[src/rtl/vslc_pkg.sv]
// vslc_pkg: shared widths and direction constants for the VSLC blocks
package vslc_pkg;
  localparam int VSLC_TIMER_WIDTH = 10;
  localparam logic VSLC_DIR_DOWN = 1'b0;
  localparam logic VSLC_DIR_UP = 1'b1;
endpackage

[src/rtl/tt_um_jimktrains_vslc_edge_detect.sv]
// tt_um_jimktrains_vslc_edge_detect: rising-edge strobe from a registered history bit
module tt_um_jimktrains_vslc_edge_detect (
  input  logic clk,
  input  logic rst,
  input  logic i_in,
  output logic o_rise
);
  logic r_prev;
  always_ff @(posedge clk) r_prev <= rst ? 1'b0 : i_in;
  assign o_rise = i_in & ~r_prev;
endmodule

[src/rtl/tt_um_jimktrains_vslc_counter.sv]
// tt_um_jimktrains_vslc_counter: saturating up/down event counter with preset compare
module tt_um_jimktrains_vslc_counter
  import vslc_pkg::*;
#(
  parameter int WIDTH = VSLC_TIMER_WIDTH
) (
  input  logic             clk,
  input  logic             rst,
  input  logic             count_enabled,
  input  logic             count_in,
  input  logic             count_up,
  input  logic [WIDTH-1:0] preset,
  input  logic             load,
  output logic [WIDTH-1:0] counter_o,
  output logic             done,
  output logic             overflow,
  output logic             edge_o
);
  localparam logic [WIDTH-1:0] MAX = '1;
  logic [WIDTH-1:0] r_counter, w_next;
  logic r_done, r_overflow, w_ovf_next, w_edge, w_up, w_sat;
  tt_um_jimktrains_vslc_edge_detect u_edge (
    .clk(clk),
    .rst(rst),
    .i_in(count_in),
    .o_rise(w_edge)
  );
  assign w_up = count_up == VSLC_DIR_UP;
  assign w_sat = w_up ? r_counter == MAX : r_counter == '0;
  // saturation holds the count and flags overflow instead of wrapping
  always_comb begin
    w_next = r_counter;
    w_ovf_next = r_overflow;
    if (load) begin
      w_next = w_up ? '0 : preset;
      w_ovf_next = 1'b0;
    end else if (count_enabled && w_edge) begin
      w_next = w_sat ? r_counter : (w_up ? r_counter + 1'b1 : r_counter - 1'b1);
      w_ovf_next = r_overflow | w_sat;
    end
  end
  always_ff @(posedge clk) begin
    if (rst) begin
      r_counter <= '0;
      r_overflow <= 1'b0;
      r_done <= 1'b0;
    end else begin
      r_counter <= w_next;
      r_overflow <= w_ovf_next;
      r_done <= w_up ? w_next >= preset : w_next == '0;
    end
  end
  assign counter_o = r_counter;
  assign done = r_done;
  assign overflow = r_overflow;
  assign edge_o = w_edge;
endmodule
[config.mk]
export PLATFORM = asap7
export DESIGN_NAME = tt_um_jimktrains_vslc_counter
export DESIGN_NICKNAME = d
export VERILOG_FILES = /design/src/rtl/vslc_pkg.sv /design/src/rtl/tt_um_jimktrains_vslc_edge_detect.sv /design/src/rtl/tt_um_jimktrains_vslc_counter.sv
export SDC_FILE = /design/constraint.sdc
export NUM_CORES = 1
export LEC_CHECK = 0
export ABC_CLOCK_PERIOD_IN_PS = 290
export CORE_MARGIN = 2
export CORE_UTILIZATION = 47
export CORNER = BC
export DETAILED_ROUTE_END_ITERATION = 12
export DONT_BUFFER_PORTS = 1
export PLACE_DENSITY = 0.71
export SYNTH_ARGS = -nofsm -noshare
export SYNTH_HDL_FRONTEND = slang
export SYNTH_SLANG_ARGS = --single-unit
[constraint.sdc]
# times in ps, capacitances in fF
create_clock -name clk -period 290 [get_ports clk]
set_clock_uncertainty 15 [all_clocks]
set_input_delay 29 -clock clk [delete_from_list [all_inputs] [get_ports clk]]
set_output_delay 29 -clock clk [all_outputs]
set_load 1 [all_outputs]
==> out/results.ini, run 1 <==
[cts]
clk_latency_ps = 32
cts_resized = 0
path_clk_slew_ps = 19
cts_max_level = 1
root_buffer = BUFx2
cts_made_buffers = 3
clockBufferDepth = 2
cts_tree = built
clock_sinks = 13

[min_path]
holdPathEnd = counter_o[0]
min_path_type = input port to flip-flop
hold_start = preset[0]
min_path_cells = 2

[logic_synthesis]
syn-num-nets = 218
syn_area_per_cell_um2 = 0.116
netlist.top_cell.by_area = DFFHQNx1
synth_flop_cell = DFFHQNx1
synth_top_area_share_pct = 16.3
async_flop_share_pct = 0
yosysSeqAreaShare_pct = 16.3
yosysWarnings = 1
synth_cells = 201
synth_area_um2 = 23.2
ys_top_cells_by_area = DFFHQNx1 (16%), XNOR2x2 (5.5%), AND2x2 (4.5%)
ys_seq_elements = 13
ys_types = 34

[finish]
multi_input_area_um2 = 17.3
final_common_cell = BUFx3
syn2layout_area_growth_pct = 23.6
fillers = 258
register_area_um2 = 3.79
antennaDiodeCount = 0
layout_common_cells = BUFx3 (43), INVx1 (18), BUFx2 (18), DFFHQNx1 (13)
drive_gt1_share_pct = 47.0
nNetsFinal = 267

[critical_path]
start_kind = flip-flop
reg2reg_depth = 11
worst_ep_arrival_time_ps = 316
critPathMaxFanout = 5
timing.rr.start = counter_o[0]
end_kind = flip-flop
critPathKind = flip-flop to flip-flop
reg2reg_slack_ps = -18
rr_endpoint = done
required_ps = 298

[routing]
routed_via_density = 7.17
dr.pass1.iters = 3
drc = 0
post_drt_wl_per_cell_um = 1.97
vias = 2143
antenna_left = 0
wl_um = 590
drtIter0Drc = 48

[sta]
clock.fmax_mhz = 3240
holdWs_ps = 0.649
rsz0062_at_grt = true
worst_slew_pin_slew_ps = 58.8
finalHoldViolCount = 0
slew_violations = 0
layout_setup_ws_ps = -18.3
finalSetupViolCount = 1
fin_setup_tns_ps = -18.3
slew_headroom_pct = 81.6
post-route-period-util_pct = 106
period_minus_slack_ps = 308

[run_status]
status = finished, violations left
violations = setup timing

[global_routing]
grt_pass1_vias = 1908
gr-usage-all-layers_pct = 5.80
grt_pass1_wl_um = 913
grt_max_degree = 23
grt.overflow.total = 0

[job]
maxCapViolCount = 0

[power]
p_per_area_nw_per_um2 = 8210
internal_power_w = 0.000155
combPwrFrac_pct = 50.6
switchingPower_w = 0.0000812
vdd_drop_max_v = 0.00175
leakage_nw = 20.2
pwr-share-clk_pct = 17.8
netSwitchingFraction_pct = 34.4
totalPowerFinal_w = 0.000236
seqPwrFrac_pct = 31.7

[die]
die_y_um = 11.0
io_pins = 29
dieWidth_um = 11.0
row_count = 25
die-area_um2 = 122
start_util_pct = 49.4
coreArea_um2 = 47.0

[place]
dp_hpwl_um = 471
globalplace.congestion = 0.560
port_buffers = 0

==> power by group through the flow <==
stage / Sequential [W] / Clock, W / Combinational (W)
2_1_floorplan: 0.0000765 / 0 / 0.0000933
3_3_place_gp: 0.0000771 / 0 / 0.000112
3_5_place_dp: 0.0000771 / 0 / 0.000113
4_1_cts: 0.0000747 / 0.0000414 / 0.000118
5_1_grt: 0.0000748 / 0.0000439 / 0.000124
6_report: 0.0000747 / 0.0000419 / 0.000119
==> worst max-delay path, stage by stage (launching register included) <==
cell and delay (ps):
DFFHQNx1 50, INVx3 12, FAx1 26, OR2x2 28, OA211x2 22, OR4x1 26, OR3x1 26, AO32x1 25
OR5x1 26, OA31x2 20, AND4x1 13, OAI21x1 9
==> cells by family (layout without fill, tap and decap cells) <==
logic type	count (synthesis)	in the layout	synth area share (%)
AOI/OAI and AO/OA	58	58	32.4
xor gates and xnor gates	8	8	5.52
adders and majority gates	1	1	0.878
buffers and inverters	35	83	9.66
DFF	13	13	16.3
and+or+nand+nor	86	86	35.3
==> per-layer routing <==
metal	part of all wire [%]	vias to the layer above	wire (um)	GRT usage, %
M7	0	-	0	0
M1	-	839	-	-
M6	0	0	0	0
M5	2.2	0	13	0.838
M4	16	15	96	3.46
M2	33	1131	197	11.4
M3	48	158	282	12.2
==> how the worst max path moves through the flow <==
stage	from	endpoint	slack, ps	depth (start not counted)
finish	counter_o[0]	done	-18	11
CTS	counter_o[0]	done	-15	11
global route	counter_o[0]	done	-24	12
floorplan	counter_o[0]	done	-21	11
detailed placement	counter_o[0]	done	-22	11
global placement	counter_o[0]	done	-20	11
==> timing repair <==
item	in CTS	in global routing
hold endpoints to repair	10	0
hold buffers	14	0
pin swaps	9	13
cloned	0	0
setup buffers	3	2
setup endpoints to repair	1	1
==> registers in the layout, indices dropped and copies added (netlist names) <==
| signal | count |
|---|---|
| counter_o | 10 |
| u_edge.r_prev | 1 |
| overflow | 1 |
| done | 1 |
==> Yosys cell counts (4+ instances only) <==
cell type	instances
DFFHQNx1	13
OA211x2	8
OR2x2	8
OR4x1	10
AOI221x1	4
NAND2x1	11
NOR2x1	6
INVx1	21
AO21x1	9
AND4x1	6
BUFx2	9
AND3x1	11
XNOR2x2	8
OA21x2	10
OR5x1	7
OR3x1	10
AND2x2	12
OAI21x1	7
AOI21x1	5
BUFx6f	4
==> layout make-up <==
class / instances / share of cell area (%)
Inverter: 21 / 3.45
Clock buffer: 4 / 1.02
Sequential cell: 13 / 13.2
Multi-Input combinational cell: 153 / 60.1
Timing Repair Buffer: 58 / 17.2
Tap cell: 50 / 5.08
==> per-stage QoR <==
step                      setup slack (ps)  std cells  cell area, um2  utilization, %
final                                -18.3        299            28.7            61.1
after global routing                 -23.7        299            28.7            61.1
after CTS                            -15.1        297            28.5            60.7
after detailed placement             -21.6        276            27.0            57.4
after global placement               -20.2        276            27.0            57.4
after floorplan                      -20.8        201            23.4               -
Power figures use the tool's default switching activity.
==> run 2: changes to the inputs <==
- ABC_CLOCK_PERIOD_IN_PS: 290 -> 390
- PLACE_DENSITY: 0.71 -> 0.68
- SKIP_LAST_GASP: unset -> 1
- clock period: 290 -> 390 ps (I/O delays scaled with it)
==> run 2 against run 1 <==
  * The run now ends clean
  * First-iteration DRC count increased by 10%
  * Highest routed layer unchanged
  * Utilization fell by 9.2 points
  * Non-clock buffer count is 49 lower
  * Critical path type unchanged
  * Maximum frequency is 10% lower
  * Critical path depth unchanged
  * Largest power group unchanged
  * Sequential power down 25%
  * Combinational power is 41% lower
  * Routed wire length is 3.1% lower
  * Die area unchanged
  * Via count is 8.1% lower
==> out/results.ini, run 2 (synthesis gave the netlist of run 1 again) <==
[run_status]
status = finished, final reports clean

[critical_path]
startpoint = counter_o[1]
path_cells = INVx1, FAx1, OR2x2, AOI221x1, OR4x1, OR3x1, AO32x1, OR5x1, OA31x2, AND4x1, OAI21x1
cp.depth = 11
start_kind = flip-flop
cp_slowest_cell = DFFHQNx1
end_kind = flip-flop
critPathKind = flip-flop to flip-flop
crit_family = simple AND/OR/NAND/NOR gates
critPathMaxFanout = 8
reg2reg_slack_ps = 46
cpPeakStageDelay_ps = 56
worst_ep_arrival_time_ps = 353
timing.rr.start = counter_o[1]
required_ps = 399
reg2reg_depth = 11
path_buf_inv = 1

[global_routing]
grt_max_degree = 23
grt_pass1_vias = 1791
gr-usage-all-layers_pct = 5.55
grt_pass1_wl_um = 883
grt.overflow.total = 0

[routing]
m3_length_um = 270
wl_um = 572
post_drt_wl_per_cell_um = 2.29
antenna_left = 0
drc = 0
drt-m2-wl_um = 184
dr.pass1.iters = 3
vias = 1970
routed_via_density = 7.88
drtIter0Drc = 53
wl_m4_um = 93

[finish]
final_common_cell = INVx1
antennaDiodeCount = 0
multi_input_area_um2 = 17.2
layout_common_cells = INVx1 (21), DFFHQNx1 (13), AND2x2 (12), NAND2x1 (11), AND3x1 (11)
fillers = 249
register_area_um2 = 3.79
syn2layout_area_growth_pct = 5.02
post-route-util_pct = 51.9
drive_gt1_share_pct = 32.5
nNetsFinal = 218
largest_reg_flops = 10

[cts]
cts_made_buffers = 3
clk_latency_ps = 31
clock_sinks = 13
clockBufferDepth = 2
cts_tree = built
cts_setup_buffers = 0
path_clk_slew_ps = 18
root_buffer = BUFx2
cts_max_level = 1

[sta]
worst_slew_pin_slew_ps = 75.9
slew_headroom_pct = 76.3
rsz0062_at_grt = false
clock.fmax_mhz = 2910
slew_violations = 0
holdWs_ps = 3.49
finalHoldViolCount = 0
post-route-period-util_pct = 88.2
finalSetupViolCount = 0
layout_setup_ws_ps = 45.9
fin_setup_tns_ps = 0
period_minus_slack_ps = 344

[die]
die_y_um = 11.0
row_count = 25
die-area_um2 = 122
start_util_pct = 49.4
io_pins = 29
coreArea_um2 = 47.0
dieWidth_um = 11.0

[power]
p_per_area_nw_per_um2 = 6440
leakage_nw = 15.5
totalPowerFinal_w = 0.000157
vdd_drop_max_v = 0.00146

[place]
globalplace.congestion = 0.551
port_buffers = 0
pre_cts_ws_ps = 44.6
dp_hpwl_um = 460

[min_path]
min_path_type = input port to flip-flop
hold_start = rst
min_path_cells = 2

[job]
maxCapViolCount = 0

## run 2: metrics by stage
| stage | area [um2] | instances |
|---|---|---|
| 6_report | 24.4 | 250 |
| 5_1_grt | 24.4 | 250 |
| 3_5_place_dp | 23.9 | 243 |
| 3_3_place_gp | 23.9 | 243 |
| 2_1_floorplan | 23.2 | 201 |
| 4_1_cts | 24.4 | 250 |
## run 2: final cells by class
class,instances,area share (%)
multi-input combinational,153,70.5
sequential,13,15.5
tap,50,5.97
inverter,21,3.76
timing repair buffer,9,3.05
clock buffer,4,1.19
## run 2: what timing repair did
action | in CTS | in global routing
hold buffers | 3 | 0
gates resized for setup | 0 | 0
hold endpoints to repair | 4 | 0
## run 2: metal layers
metal	up-vias	global-route usage, %	share of wire [%]
M4	21	3.65	16
M6	0	0	0
M2	1057	11.0	32
M1	741	-	-
M7	-	0	0
M5	0	1.44	4.0
M3	151	10.9	47
## run 2: worst reg2reg max path, stage delays in order (launching register included)
cell and delay [ps]:
DFFHQNx1 56, INVx1 24, FAx1 45, OR2x2 30, AOI221x1 14, OR4x1 29, OR3x1 26, AO32x1 26
OR5x1 27, OA31x2 20, AND4x1 15, OAI21x1 9
## run 2: worst paths after layout
path	endpoint
min reg2reg	overflow
max	done
min	counter_o[5]
max reg2reg	done
## run 2: where the power goes
group / total [W] / internal, W / switching, W
registers: 0.0000561 / 0.0000535 / 0.00000259
clock network: 0.0000307 / 0.0000136 / 0.0000171
logic: 0.0000704 / 0.0000338 / 0.0000366
